File: src/rtl/hexdisp_pkg.sv
// rtl/hexdisp_pkg.sv - shared segment types and hex decode table for the display driver
package hexdisp_pkg;

  typedef logic [6:0] seg7_t;

  // Active-high segment patterns, bit0=a ... bit6=g
  localparam seg7_t SEG_LUT [16] = '{
    7'h3F, 7'h06, 7'h5B, 7'h4F, 7'h66, 7'h6D, 7'h7D, 7'h07,
    7'h7F, 7'h6F, 7'h77, 7'h7C, 7'h39, 7'h5E, 7'h79, 7'h71
  };

  localparam seg7_t SEG_OFF = 7'h00;

endpackage

File: src/rtl/hex7_decode.sv
// rtl/hex7_decode.sv - combinational nibble to seven-segment lookup
module hex7_decode
  import hexdisp_pkg::*;
(
  input  logic [3:0] nibble,
  output seg7_t      segs
);

  assign segs = SEG_LUT[nibble];

endmodule

File: src/rtl/hex_display_driver.sv
// rtl/hex_display_driver.sv - multiplexed hex display with frame-aligned double buffering
module hex_display_driver
  import hexdisp_pkg::*;
#(
  parameter int DIGITS     = 4,
  parameter int SCAN_DIV   = 50000,
  parameter int BLINK_DIV  = 64,
  parameter int ACTIVE_LOW = 0
) (
  input  logic                  clk,
  input  logic                  rst,
  input  logic [4*DIGITS-1:0]   value,
  input  logic                  load,
  input  logic                  blank_lz,
  input  logic [DIGITS-1:0]     blink_mask,
  output logic [6:0]            seg,
  output logic [DIGITS-1:0]     dig_sel,
  output logic                  load_ack
);

  localparam int   CW  = $clog2(SCAN_DIV);
  localparam int   IW  = (DIGITS > 1) ? $clog2(DIGITS) : 1;
  localparam int   FW  = (BLINK_DIV > 1) ? $clog2(BLINK_DIV) : 1;
  localparam logic POL = (ACTIVE_LOW != 0);

  logic [4*DIGITS-1:0] pending;
  logic [4*DIGITS-1:0] shown;
  logic                pend_valid;
  logic [CW-1:0]       cnt;
  logic [IW-1:0]       idx;
  logic [FW-1:0]       frame_cnt;
  logic                blink_ph;
  logic                swap;

  logic                slot_end;
  logic                frame_end;
  logic                take;
  logic [3:0]          nib;
  seg7_t               digit_seg;
  seg7_t               seg_next;
  logic [DIGITS-1:0]   sel_next;
  logic                upper_zero;
  logic                lz_hit;
  logic                blink_hit;

  assign slot_end  = (cnt == CW'(SCAN_DIV - 1));
  assign frame_end = slot_end && (idx == IW'(DIGITS - 1));
  // A load landing on the boundary cycle goes straight to shown.
  assign take      = frame_end && (pend_valid || load);

  hex7_decode u_decode (
    .nibble (nib),
    .segs   (digit_seg)
  );

  always_comb begin
    nib        = 4'h0;
    lz_hit     = 1'b0;
    blink_hit  = 1'b0;
    upper_zero = 1'b1;
    sel_next   = '0;
    seg_next   = digit_seg;
    // Walk from the most significant digit so upper_zero covers digits k..DIGITS-1.
    for (int k = DIGITS - 1; k >= 0; k--) begin
      upper_zero = upper_zero && (shown[4*k +: 4] == 4'h0);
      if (idx == IW'(k)) begin
        nib         = shown[4*k +: 4];
        lz_hit      = blank_lz && (k != 0) && upper_zero;
        blink_hit   = blink_mask[k] && blink_ph;
        sel_next[k] = 1'b1;
      end
    end
    if (slot_end) begin
      sel_next = '0;
      seg_next = SEG_OFF;
    end else if (lz_hit || blink_hit) begin
      seg_next = SEG_OFF;
    end
  end

  always_ff @(posedge clk or posedge rst) begin
    if (rst) begin
      pending    <= '0;
      shown      <= '0;
      pend_valid <= 1'b0;
      cnt        <= '0;
      idx        <= '0;
      frame_cnt  <= '0;
      blink_ph   <= 1'b0;
      swap       <= 1'b0;
      load_ack   <= 1'b0;
      seg        <= {7{POL}};
      dig_sel    <= {DIGITS{POL}};
    end else begin
      if (slot_end) begin
        cnt <= '0;
        idx <= frame_end ? '0 : idx + IW'(1);
      end else begin
        cnt <= cnt + CW'(1);
      end

      if (take) begin
        shown      <= load ? value : pending;
        pend_valid <= 1'b0;
      end else if (load) begin
        pending    <= value;
        pend_valid <= 1'b1;
      end

      // Ack lands with the first lit cycle of the new frame.
      swap     <= take;
      load_ack <= swap;

      if (frame_end) begin
        if (frame_cnt == FW'(BLINK_DIV - 1)) begin
          frame_cnt <= '0;
          blink_ph  <= ~blink_ph;
        end else begin
          frame_cnt <= frame_cnt + FW'(1);
        end
      end

      seg     <= seg_next ^ {7{POL}};
      dig_sel <= sel_next ^ {DIGITS{POL}};
    end
  end

endmodule
File: config.mk
export PLATFORM = asap7
export DESIGN_NAME = hex_display_driver
export DESIGN_NICKNAME = d
export VERILOG_FILES = /design/src/rtl/hexdisp_pkg.sv /design/src/rtl/hex7_decode.sv /design/src/rtl/hex_display_driver.sv
export SDC_FILE = /design/constraint.sdc
export NUM_CORES = 1
export LEC_CHECK = 0
export BUFFER_PORTS_ARGS = -buffer_cell BUFx2_ASAP7_75t_R
export CAP_MARGIN = 20
export CORE_ASPECT_RATIO = 1.75
export CORE_MARGIN = 1
export CORE_UTILIZATION = 64
export CORNER = TC
export DETAILED_ROUTE_END_ITERATION = 10
export PLACE_DENSITY = 0.84
export SETUP_SLACK_MARGIN = 30.0
export SYNTH_ARGS = -nofsm -noshare
export SYNTH_HDL_FRONTEND = slang
export SYNTH_SLANG_ARGS = --single-unit
File: constraint.sdc
# times in ps, capacitances in fF
create_clock -name clk -period 940 [get_ports clk]
set_input_delay 47 -clock clk [delete_from_list [all_inputs] [get_ports clk]]
set_output_delay 47 -clock clk [all_outputs]
set_load 2 [all_outputs]
Yosys cells after proc, flatten, opt, wreduce, memory -nomap -nowiden
Memories as Yosys holds them, arrays and structs flattened.
Index checks and enable logic that the tools add are counted.
{"block": "totals", "regBits": 71, "mem_bits_ro": 112, "inputBits": 24, "out_inout_bits": 12, "n_memories": 1}
{"name": "(no name shown)", "words": 16, "word_bits": 7, "rd": 1, "rd_ports_with_merged_regs": 0, "wr": 0, "line": "hex7_decode.sv:9", "rtl": "assign segs = SEG_LUT[nibble];"}
{"block": "op_classes", "add_sub_neg": 3, "magnitude_cmp": 1, "eq_ne": 5, "mux": 27, "bitwise": 2, "reduce_logical": 19}
{"operator": "$mux W16", "count": 2}
{"operator": "$mux W7", "count": 4}
{"operator": "$mux W4", "count": 5}
{"operator": "$add A16 B1 Y16 const B", "count": 1}
{"operator": "$eq A16 B16 Y1 const B", "count": 1}
{"operator": "$mux W1", "count": 14}
{"operator": "$logic_not A4 Y1", "count": 3}
{"operator": "$logic_and A1 B1 Y1", "count": 11}
{"operator": "$add A6 B1 Y6 const B", "count": 1}
{"operator": "$eq A6 B6 Y1 const B", "count": 1}
{"operator": "$mux W6", "count": 1}
{"operator": "$ge A5 B5 Y1 const B", "count": 1}
{"operator": "$not A4 Y5", "count": 1}
{"operator": "$eq A2 B2 Y1 const B", "count": 2}
{"operator": "$add A2 B1 Y2 const B", "count": 1}
{"operator": "$eq A2 B1 Y1 const B", "count": 1}
{"operator": "$logic_not A2 Y1", "count": 1}
{"operator": "$logic_or A1 B1 Y1", "count": 2}
{"operator": "$mux W2", "count": 1}
{"operator": "$reduce_and A2 Y1", "count": 1}
{"operator": "$reduce_bool A2 Y1", "count": 1}
{"operator": "$not A1 Y1", "count": 1}

Logic depth before layout (Yosys ltp)
Gate-level depths: netlist (run 1).
{"block": "logic_depth", "word_depth": 11, "mapped_depth": 8, "mapped_depth_nobuf": 5}

Hierarchy
A second synthesis (run 1) with hierarchy kept.
{"block": "unflattened", "hier_cells": 322, "hier_area_um2": 52.503}
{"module": "hex_display_driver", "instances": 1, "cells_per_inst": 291, "area_per_inst_um2": 49.193, "seq_area_each_um2": 26.915}
{"module": "hex7_decode", "instances": 1, "cells_per_inst": 31, "area_per_inst_um2": 3.310, "seq_area_each_um2": 0.000}

Worst setup path after synthesis (run 1)
OpenSTA, ideal clock, no wires.
{"block": "synth_path", "path_type": "register to register", "startpoint": "reg cnt[0]", "endpoint": "reg blink_ph", "arrival_ps": 287.9, "required_time_ps": 921.1, "path_slack_ps": 633.3, "path_stages_with_launch": 6, "synth_period_minus_slack_ps": 306.7, "path_cell_list": "DFFASRHQNx1 OR4x2 OR5x1 BUFx6f OR5x1 XOR2x2"}
{"block": "synth_between", "elab_chain_len": 3}
{"element": "start: declaration", "line": "hex_display_driver.sv:29", "rtl": "logic [CW-1:0] cnt;"}
{"element": "start signal: assignment", "line": "hex_display_driver.sv:99", "rtl": "cnt <= cnt + CW'(1);"}
{"element": "$eq A16 B16 Y1", "line": "hex_display_driver.sv:46", "rtl": "assign slot_end = (cnt == CW'(SCAN_DIV - 1));"}
{"element": "$logic_and A1 B1 Y1", "line": "hex_display_driver.sv:47", "rtl": "assign frame_end = slot_end && (idx == IW'(DIGITS - 1));"}
{"element": "$reduce_and A2 Y1 (no line)"}
{"element": "end signal: assignment", "line": "hex_display_driver.sv:117", "rtl": "blink_ph <= ~blink_ph;"}
{"element": "end: declaration", "line": "hex_display_driver.sv:32", "rtl": "logic blink_ph;"}
No other way between the ends.
A chain may end at the register's enable or synchronous reset.

Final worst setup path (run 1)
{"block": "layout_path", "startpoint": "reg idx[1]", "endpoint": "reg shown[2]"}
{"block": "layout_between", "elab_chain_len": 3}
{"element": "start: declaration", "line": "hex_display_driver.sv:30", "rtl": "logic [IW-1:0] idx;"}
{"element": "start signal: assignment", "line": "hex_display_driver.sv:97", "rtl": "idx <= frame_end ? '0 : idx + IW'(1);"}
{"element": "$eq A2 B2 Y1", "line": "hex_display_driver.sv:47"}
{"element": "$logic_and A1 B1 Y1", "line": "hex_display_driver.sv:47"}
{"element": "$logic_and A1 B1 Y1", "line": "hex_display_driver.sv:49", "rtl": "assign take = frame_end && (pend_valid || load);"}
{"element": "end signal: assignment", "line": "hex_display_driver.sv:103", "rtl": "shown <= load ? value : pending;"}
{"element": "end: declaration", "line": "hex_display_driver.sv:27", "rtl": "logic [4*DIGITS-1:0] shown;"}
No other way between the ends.

==> results by group, run 1 <==
Outcome
  – Status: completed

Clock network
  – Post-cts resize count: 0
  – Clock latency on the worst-skew pair: 63 ps
  – Sink Count: 71
  – CTS tree: done
  – Root Driver: BUFx4
  – Setup Buffers After CTS: 0
  – Worst-path clk slew: 21 ps
  – H-tree depth: 3
  – Max Root-Sink Buffers: 2
  – CTS hold repair buffers: 0
  – Number of CTS-inserted buffers: 9

Yosys
  – Post-synthesis instance total: 317
  – Synth top area share: 0.498
  – Synth unique cells: 36
  – Post-synth top area cell: DFFASRHQNx1
  – Main area contributors after synthesis: DFFASRHQNx1 50%, OAI22x1 8.6%, NAND2x1 4.0%
  – Post-synthesis sequential area ratio: 0.498
  – Yosys warnings: 1
  – Seq cells post-synth: 71
  – Mean post-synth cell area: 0.171 µm²
  – Netlist Area Pre-Place: 54.1 µm²

Placement
  – Port bufs: 35
  – Placed cells: 498
  – GPL Wtd Cong: 0.510
  – DP Wirelength: 639 µm

Power and ir drop
  – Switching Fraction: 0.282
  – Max VDD drop: 0.725 mV
  – Clock power frac: 0.409
  – P_int: 0.000114 W
  – P_leak: 41.0 nW
  – Gate power share: 0.141
  – Pwr/cell area: 2540 nW/µm²
  – Seq pwr share: 0.450
  – Switch Pwr: 0.0000449 W

Timing
  – Final Hold Fails: 0
  – Fin crit period: 402 ps
  – Final setup vio count: 0
  – Tightest Pin Transition: 226 ps
  – Slew headroom: 0.292
  – Achievable frequency: 2490 MHz
  – Final setup TNS: 0 ps
  – Tcrit/Tclk final: 0.428
  – Unrepaired setup endpoints after global routing: no
  – Skew final: 4.25 ps
  – Final Max Tran Viols: 0
  – Hold slack: 6.20 ps

Setup path
  – Crit path cell chain: OR2x4 -> OR5x1 -> BUFx3 -> AOI21x1 -> BUFx10 -> OAI22x1
  – Slowest-stage cell, CP: DFFASRHQNx1
  – CP startpoint: idx[1]$_DFFE_PP0P_
  – Reg2Reg Depth: 6
  – Critical R2R Launch: idx[1]$_DFFE_PP0P_
  – CP required: 994 ps
  – CP Capture Type: flip-flop
  – CP Class: reg -> reg
  – Flop2flop setup slack: 538 ps
  – Critical Path Start Type: flip-flop
  – CP bufs+invs: 2
  – Crit path max fanout: 26
  – Cell family with most CP delay: flip-flops
  – Crit path arrival time: 456 ps
  – Max stage delay on crit path: 118 ps
  – Levels on crit path: 6

Flow run
  – MaxCap Viol Count: 0

Layout
  – Final #Nets: 445
  – Fillers: 434
  – Post-Layout Cell Count: 514
  – Final Core Density: 0.762
  – # diodes: 0
  – Area growth syn-to-layout: 15.6%
  – Share of cells above drive strength 1: 0.336

Routing
  – Via count: 3288
  – Vias/cell: 6.40
  – Initial DRC Count: 76
  – Detailed Routing Iterations Pass 1: 4
  – Antenna viol nets, final: 0
  – Wire per inst: 1.59 µm
  – Drt drc: 0
  – Final WL: 818 µm

Global route
  – Tot GR Track Use: 0.0885
  – Vias in the first global route: 3142
  – GRT Residual Overflow: 0
  – Pin count of the biggest net entering global routing: 72
  – First-pass GRT wire length: 1.40 mm

Floorplan
  – Starting Density: 0.659
  – Core Box Area: 82.1 µm²
  – Die X: 8.95 µm
  – I/O pins: 36
  – Die height: 14.2 µm
  – Rows: 44
  – Die area: 127 µm²

Min path
  – HP Class: in -> reg
  – Hold Path Depth: 3
  – Hold path start: value[2]
==> path summary, 6_finish.rpt <==
path                                           to
min in group asynchronous        cnt[0]$_DFF_PP0_
max reg2reg                  shown[2]$_DFFE_PP0P_
max                          shown[2]$_DFFE_PP0P_
min reg2reg                    load_ack$_DFF_PP0_
max in group asynchronous        seg[3]$_DFF_PP0_
min                        pending[2]$_DFFE_PP0N_
==> synthesized netlist by cell type, drive strengths merged <==
cell	n
AND3	7
OA21	21
NAND2	25
TIEHI	1
AOI21	1
AO211	6
MAJ	1
OR2	4
DFFASRHQN	71
AO22	2
OA211	14
AND2	17
AO21	1
INV	30
OR5	2
XNOR2	8
OAI22	32
OA31	1
OR3	12
AND4	3
AND5	2
XOR2	9
AOI211	5
NOR2	5
OR4	13
BUF	16
OAI21	7
OA221	1
==> area by class of cell <==
type	instances	area [µm²]	share of cell area
Tie cell	71	3.11	0.0497
Multi-Input combinational cell	199	23.7	0.379
Clock buffer	15	1.82	0.0291
Tap cell	88	2.57	0.0410
Sequential cell	71	26.9	0.430
Timing Repair Buffer	39	3.02	0.0483
Clock inverter	1	0.0875	0.00140
Inverter	30	1.33	0.0212
==> metrics by stage <==
step | cell area (µm²) | setup WS, ps | power (W)
final | 62.5 | 538 | 0.000159
after global routing | 62.5 | 522 | 0.000164
after CTS | 62.5 | 538 | 0.000160
after detailed placement | 60.6 | 541 | 0.0000958
after global placement | 60.4 | 523 | 0.0000954
after floorplan | 57.1 | 633 | 0.0000914
==> state kept, by name, indices dropped and copies added (netlist names) <==
name,flops
blink_ph,1
cnt,16
dig_sel,4
frame_cnt,6
idx,2
load_ack,1
pend_valid,1
pending,16
seg,7
shown,16
swap,1
==> tightest hold or removal path: stages <==
cell and delay [ps]:
BUFx2 15, NAND2x1 12, OAI22x1 10
==> power by group through the flow <==
stage          sequential (W)  clock (W)  combinational [W]
6_report            0.0000716  0.0000650          0.0000225
5_1_grt             0.0000718  0.0000683          0.0000237
4_1_cts             0.0000716  0.0000657          0.0000224
3_5_place_dp        0.0000734          0          0.0000224
3_3_place_gp        0.0000733          0          0.0000221
2_1_floorplan       0.0000730          0          0.0000184
==> per-layer routing <==
metal | routed length, µm | part of all wire | GRT usage
M3 | 470 | 0.57 | 0.203
M7 | 0 | 0 | 0
M6 | 0 | 0 | 0
M4 | 67 | 0.082 | 0.0292
M2 | 248 | 0.30 | 0.155
M5 | 31 | 0.038 | 0.0409
==> cells in the final DEF (no fill, tap or decap), types with 5 or more instances in the layout <==
| cell type | count |
|---|---|
| AND2x2 | 16 |
| AND3x1 | 7 |
| AO211x2 | 6 |
| AOI211x1 | 5 |
| BUFx2 | 37 |
| BUFx4 | 9 |
| DFFASRHQNx1 | 71 |
| INVx1 | 29 |
| NAND2x1 | 25 |
| NOR2x1 | 5 |
| OA211x2 | 14 |
| OA21x2 | 21 |
| OAI21x1 | 7 |
| OAI22x1 | 32 |
| OR3x1 | 11 |
| OR4x1 | 10 |
| TIEHIx1 | 71 |
| XNOR2x2 | 8 |
| XOR2x2 | 9 |
==> cells by family after synthesis <==
family | share of synthesized area
AND/OR/NAND/NOR | 0.155
flip-flops | 0.498
buffers and inverters | 0.0634
other | 0.000809
AO/OA/AOI/OAI | 0.231
adder cells (fa/ha/maj) | 0.00243
XOR/XNOR | 0.0504
(Power assumes the default switching activity.)
==> inputs of run 2 (changes only) <==
--- a/config.mk
+++ b/config.mk
@@ -9,10 +9,10 @@
 export CAP_MARGIN = 20
 export CORE_ASPECT_RATIO = 1.75
 export CORE_MARGIN = 1
-export CORE_UTILIZATION = 64
+export CORE_UTILIZATION = 54
 export CORNER = TC
 export DETAILED_ROUTE_END_ITERATION = 10
-export PLACE_DENSITY = 0.84
+export PLACE_DENSITY = 0.76
 export SETUP_SLACK_MARGIN = 30.0
 export SYNTH_ARGS = -nofsm -noshare
 export SYNTH_HDL_FRONTEND = slang
==> constraint.sdc (replaced) <==
# times in ps, capacitances in fF
create_clock -name clk -period 362 [get_ports clk]
set_input_delay 18.1 -clock clk [delete_from_list [all_inputs] [get_ports clk]]
set_output_delay 18.1 -clock clk [all_outputs]
set_load 2 [all_outputs]
==> results by group, run 2 (synthesis results as in run 1) <==
Outcome
  – Status: finished, violations left
  – Failing checks: hold timing

Routing
  – Final WL: 840 µm
  – Detailed Routing Iterations Pass 1: 4
  – Via count: 3401
  – Initial DRC Count: 44
  – Wire per inst: 1.50 µm
  – Antenna viol nets, final: 0
  – Drt drc: 0
  – Vias/cell: 6.07

Layout
  – Register area: 26.9 µm²
  – Area growth syn-to-layout: 21.2%
  – Final #Nets: 483
  – Share of cells above drive strength 1: 0.394
  – Most frequent cells in the layout: 71 x DFFASRHQNx1, 71 x TIEHIx1, 69 x BUFx2
  – # diodes: 0
  – Largest regs: cnt: 16 flops, pending: 16 flops, shown: 16 flops
  – Multi-input logic area: 23.7 µm²
  – Fillers: 523

Setup path
  – CP required: 411 ps
  – Crit path max fanout: 10
  – Slowest-stage cell, CP: OR5x2
  – Critical Path Start Type: flip-flop
  – Flop2flop setup slack: 38 ps
  – Reg2Reg Depth: 4
  – Critical R2R Launch: cnt[1]$_DFF_PP0_
  – CP bufs+invs: 0
  – Crit path cell chain: OR4x2 -> OR5x2 -> OR5x1 -> XOR2x2
  – R2r endpoint: blink_ph$_DFFE_PP0P_
  – Cell family with most CP delay: simple AND/OR/NAND/NOR gates
  – CP Class: reg -> reg
  – Max stage delay on crit path: 79 ps
  – CP Capture Type: flip-flop
  – Crit path arrival time: 374 ps

Power and ir drop
  – Switching Fraction: 0.295
  – Clock power frac: 0.401
  – Switch Pwr: 0.000123 W
  – Seq pwr share: 0.445
  – P_int: 0.000294 W
  – Pwr Total: 0.000417 W
  – Gate power share: 0.154
  – Pwr/cell area: 6360 nW/µm²
  – P_leak: 44.1 nW
  – Max VDD drop: 1.88 mV

Timing
  – Final setup TNS: 0 ps
  – Slew headroom: 0.619
  – Final setup vio count: 0
  – Final Hold Fails: 4
  – Tcrit/Tclk final: 0.896
  – Tightest Pin Transition: 122 ps
  – Unrepaired setup endpoints after global routing: no
  – Hold slack: -1.52 ps
  – Skew final: 5.15 ps
  – Final Max Tran Viols: 0
  – Setup WS post-layout: 37.5 ps
  – Fin crit period: 324 ps
  – Achievable frequency: 3080 MHz

Floorplan
  – Rows: 48
  – Starting Density: 0.556
  – Die area: 146 µm²
  – Die X: 9.56 µm
  – Core Box Area: 97.3 µm²
  – I/O pins: 36
  – Die height: 15.2 µm

Placement
  – DP Wirelength: 627 µm
  – Port bufs: 35
  – Pre-CTS setup slack: 33.8 ps
  – GPL Wtd Cong: 0.541

Global route
  – Pin count of the biggest net entering global routing: 72
  – GRT Residual Overflow: 0
  – Vias in the first global route: 3269
  – First-pass GRT wire length: 1.47 mm
  – Tot GR Track Use: 0.0785

Min path
  – HP Class: in -> async

Clock network
  – Sink Count: 71
  – Max Root-Sink Buffers: 2
  – Number of CTS-inserted buffers: 9
  – Clock latency on the worst-skew pair: 63 ps
  – CTS tree: done
  – Root Driver: BUFx4
  – Worst-path clk slew: 24 ps
  – H-tree depth: 3

Flow run
  – MaxCap Viol Count: 0
run 2: cell types whose count changed in the layout (fill, tap and decap cells not counted), sizes merged:
cell / before / now
BUF: 54 / 90
INV: 31 / 33
run 2: tightest hold or removal path: stages:
cell    delay, ps
BUFx2          15
BUFx2          18
INVx2           6
BUFx6f         42
run 2: metal layers:
layer	routed length, µm	GRT usage	share of wire	vias to the layer above
M1	-	-	-	1337
M2	267	0.149	0.32	1881
M3	475	0.176	0.57	158
M4	72	0.0261	0.086	25
M5	24	0.0292	0.029	0
M6	0	0	0	0
M7	0	0	0	-
run 2: final cells by class:
class	count	area share
Timing Repair Buffer	77	0.0885
Sequential cell	71	0.411
Inverter	30	0.0205
Tap cell	96	0.0427
Clock inverter	3	0.00400
Tie cell	71	0.0474
Clock buffer	13	0.0245
Multi-Input combinational cell	199	0.362
run 2: power by group through the flow:
stage | clock (W) | combinational, W | sequential [W]
after global routing | 0.000177 | 0.0000679 | 0.000186
after floorplan | 0 | 0.0000478 | 0.000190
final | 0.000167 | 0.0000642 | 0.000185
after global placement | 0 | 0.0000577 | 0.000190
after CTS | 0.000170 | 0.0000641 | 0.000185
after detailed placement | 0 | 0.0000583 | 0.000190
run 2: worst max-delay path by stage:
stage | startpoint | end | cells past startpoint
3_3_place_gp | cnt[1]$_DFF_PP0_ | blink_ph$_DFFE_PP0P_ | 4
2_1_floorplan | cnt[0]$_DFF_PP0_ | blink_ph$_DFFE_PP0P_ | 5
5_1_grt | cnt[1]$_DFF_PP0_ | shown[2]$_DFFE_PP0P_ | 5
6_report | cnt[1]$_DFF_PP0_ | blink_ph$_DFFE_PP0P_ | 4
4_1_cts | cnt[1]$_DFF_PP0_ | blink_ph$_DFFE_PP0P_ | 4
3_5_place_dp | cnt[1]$_DFF_PP0_ | blink_ph$_DFFE_PP0P_ | 4
run 2: timing repair:
| action | CTS | global route |
|---|---|---|
| setup buffers | 0 | 0 |
| resized for setup | 0 | 2 |
| setup endpoints to repair | 0 | 24 |
| endpoints found under the hold margin | 103 | 0 |
| hold buffers | 33 | 0 |
run 2: stage by stage:
stage	cell area [µm²]	instances	util	hold slack (ps)
6_report	65.5	560	0.674	-1.52
5_1_grt	65.5	560	0.674	0.103
4_1_cts	65.5	560	0.673	4.59
3_5_place_dp	61.2	511	0.629	45.4
3_3_place_gp	61.2	511	0.629	45.0
2_1_floorplan	57.1	387	-	26.1
==> inputs of run 3 (changes only) <==
--- a/config.mk
+++ b/config.mk
@@ -16,4 +16,6 @@
 export SETUP_SLACK_MARGIN = 30.0
 export SYNTH_ARGS = -nofsm -noshare
 export SYNTH_HDL_FRONTEND = slang
+export SYNTH_HIERARCHICAL = 1
+export SYNTH_MINIMUM_KEEP_SIZE = 0
 export SYNTH_SLANG_ARGS = --single-unit
==> results by group, run 3 <==
Clock network
  – Root Driver: BUFx4
  – CTS tree: done
  – Worst-path clk slew: 23 ps
  – Clock latency on the worst-skew pair: 63 ps
  – Max Root-Sink Buffers: 2
  – Number of CTS-inserted buffers: 9
  – H-tree depth: 3
  – Sink Count: 71

Yosys
  – Synth top area share: 0.513
  – Post-synth top area cell: DFFASRHQNx1
  – Mean post-synth cell area: 0.163 µm²
  – Main area contributors after synthesis: DFFASRHQNx1 51%, OAI22x1 8.9%, NAND2x1 4.0%
  – Yosys warnings: 33
  – Netlist Area Pre-Place: 52.5 µm²
  – Post-synthesis instance total: 322
  – Synth unique cells: 34
  – Async S/R FF share, synth: 1.00
  – Synth top cells by count: 71 x DFFASRHQNx1, 34 x INVx1, 32 x OAI22x1
  – Top_reg_cell synth: DFFASRHQNx1
  – Post-synthesis sequential area ratio: 0.513
  – Seq cells post-synth: 71
  – Top-count cell post-synth: DFFASRHQNx1

Routing
  – Drt drc: 0
  – Wire per inst: 1.48 µm
  – Antenna viol nets, final: 0
  – Final WL: 852 µm
  – Vias/cell: 5.98
  – Initial DRC Count: 47
  – Detailed Routing Iterations Pass 1: 3
  – Via count: 3451

Min path
  – Endpoint, Worst Hold: pending[11]$_DFFE_PP0N_
  – Hold Path Depth: 5
  – HP Class: in -> reg
  – Hold path start: value[11]

Floorplan
  – Die area: 142 µm²
  – Die height: 15.0 µm
  – Starting Density: 0.548
  – Rows: 48
  – Core Box Area: 95.9 µm²
  – I/O pins: 36
  – Die X: 9.45 µm

Power and ir drop
  – Pwr/cell area: 6250 nW/µm²
  – Switch Pwr: 0.000119 W
  – Clock power frac: 0.390
  – Switching Fraction: 0.291
  – Pwr Total: 0.000409 W
  – Gate power share: 0.156
  – P_leak: 47.0 nW
  – Max VDD drop: 1.66 mV
  – Seq pwr share: 0.454
  – P_int: 0.000289 W

Layout
  – Largest regs: cnt: 16 flops, pending: 16 flops, shown: 16 flops
  – Fillers: 503
  – Final Core Density: 0.682
  – Most frequent cells in the layout: 71 x DFFASRHQNx1, 71 x TIEHIx1, 69 x BUFx2
  – Share of cells above drive strength 1: 0.387
  – # diodes: 0
  – Final #Nets: 500
  – Area growth syn-to-layout: 24.5%

Global route
  – First-pass GRT wire length: 1.46 mm
  – Pin count of the biggest net entering global routing: 72
  – Vias in the first global route: 3341
  – GRT Residual Overflow: 0
  – GRT Max-Usage Layer: M3
  – M2 GRT Util: 0.142
  – Grt M4 use: 0.0288
  – Tot GR Track Use: 0.0797
  – GR Layer Usage M3: 0.186

Timing
  – Final Max Tran Viols: 0
  – Final setup TNS: 0 ps
  – Skew final: 4.59 ps
  – Final setup vio count: 0
  – Slew headroom: 0.347
  – Unrepaired setup endpoints after global routing: no
  – Fin crit period: 323 ps
  – Tcrit/Tclk final: 0.892
  – Final Hold Fails: 0
  – Tightest Pin Transition: 209 ps
  – Achievable frequency: 3100 MHz

Outcome
  – Status: completed

Setup path
  – CP Class: reg -> reg
  – Critical R2R Launch: cnt[0]$_DFF_PP0_
  – CP required: 405 ps
  – Crit path max fanout: 16
  – Reg2Reg Depth: 6
  – Critical Path Start Type: flip-flop
  – Crit path arrival time: 365 ps
  – Flop2flop setup slack: 39 ps
  – R2r endpoint: pending[5]$_DFFE_PP0N_
  – CP Capture Type: flip-flop

Flow run
  – MaxCap Viol Count: 0

Placement
  – Port bufs: 35
  – DP Wirelength: 625 µm
  – GPL Wtd Cong: 0.535
==> run 3: changes by cell type after synthesis, moves of 4 or more <==
cell,before,now
OR2x2,3,7
AOI211x1,5,0
AO211x2,6,0
INVx1,30,34
AO21x1,0,8
BUFx2,5,9
==> run 3: how the worst max path moves through the flow <==
stage,startpoint,endpoint,slack [ps]
3_5_place_dp,idx[1]$_DFFE_PP0P_,seg[6]$_DFF_PP0_,14
4_1_cts,cnt[0]$_DFF_PP0_,pending[8]$_DFFE_PP0N_,31
3_3_place_gp,idx[1]$_DFFE_PP0P_,seg[0]$_DFF_PP0_,21
5_1_grt,cnt[0]$_DFF_PP0_,pending[8]$_DFFE_PP0N_,34
6_report,cnt[0]$_DFF_PP0_,pending[5]$_DFFE_PP0N_,39
2_1_floorplan,cnt[0]$_DFF_PP0_,pending[15]$_DFFE_PP0N_,29
==> run 3: logic make-up after synthesis <==
logic type	Yosys count	synth area share
AOI/OAI and AO/OA	88	0.205
xor gates and xnor gates	16	0.0489
adders and majority gates	1	0.00278
buffers and inverters	54	0.0675
DFF	71	0.513
other	1	0.000833
and+or+nand+nor	91	0.163
==> run 3: area by class of cell <==
| cell class | instances | area, µm² | area share |
|---|---|---|---|
| tap | 96 | 2.80 | 0.0428 |
| sequential | 71 | 26.9 | 0.412 |
| timing repair buffer | 91 | 7.04 | 0.108 |
| multi-input combinational | 196 | 22.1 | 0.337 |
| tie | 71 | 3.11 | 0.0475 |
| clock inverter | 2 | 0.146 | 0.00223 |
| clock buffer | 14 | 1.62 | 0.0248 |
| inverter | 36 | 1.68 | 0.0257 |
==> run 3: worst max-delay path: stages, from the launching register on <==
cell,delay [ps]
DFFASRHQNx1,64
OR4x1,48
OR4x1,46
OR4x2,57
BUFx3,28
AND2x4,33
OAI22x1,21
==> run 3: power groups by stage <==
stage	sequential (W)	combinational, W	clock [W]
5_1_grt	0.000186	0.0000674	0.000169
6_report	0.000185	0.0000639	0.000159
2_1_floorplan	0.000189	0.0000476	0
3_3_place_gp	0.000190	0.0000572	0
4_1_cts	0.000185	0.0000635	0.000161
3_5_place_dp	0.000190	0.0000577	0
==> run 3: what timing repair did <==
item,in CTS,in global routing
resized for setup,1,2
hold buffers,32,0
setup buffers,5,5
endpoints found under the setup margin,21,21
pin swaps,0,1
endpoints found under the hold margin,32,0
==> run 3: per-stage QoR <==
stage	instance area (µm²)	cells	hold WS, ps	setup WS (ps)
floorplan	55.6	392	26.1	29.2
global placement	60.3	519	44.4	21.1
detailed placement	60.3	519	45.1	13.6
CTS	64.9	572	8.60	31.4
global route	65.4	577	7.08	33.8
finish	65.4	577	9.93	39.2
==> run 3: layer usage <==
| metal | up-vias | wire [µm] |
|---|---|---|
| M6 | 0 | 0 |
| M4 | 25 | 55 |
| M5 | 0 | 27 |
| M2 | 1949 | 273 |
| M1 | 1355 | - |
| M7 | - | 0 |
| M3 | 122 | 496 |
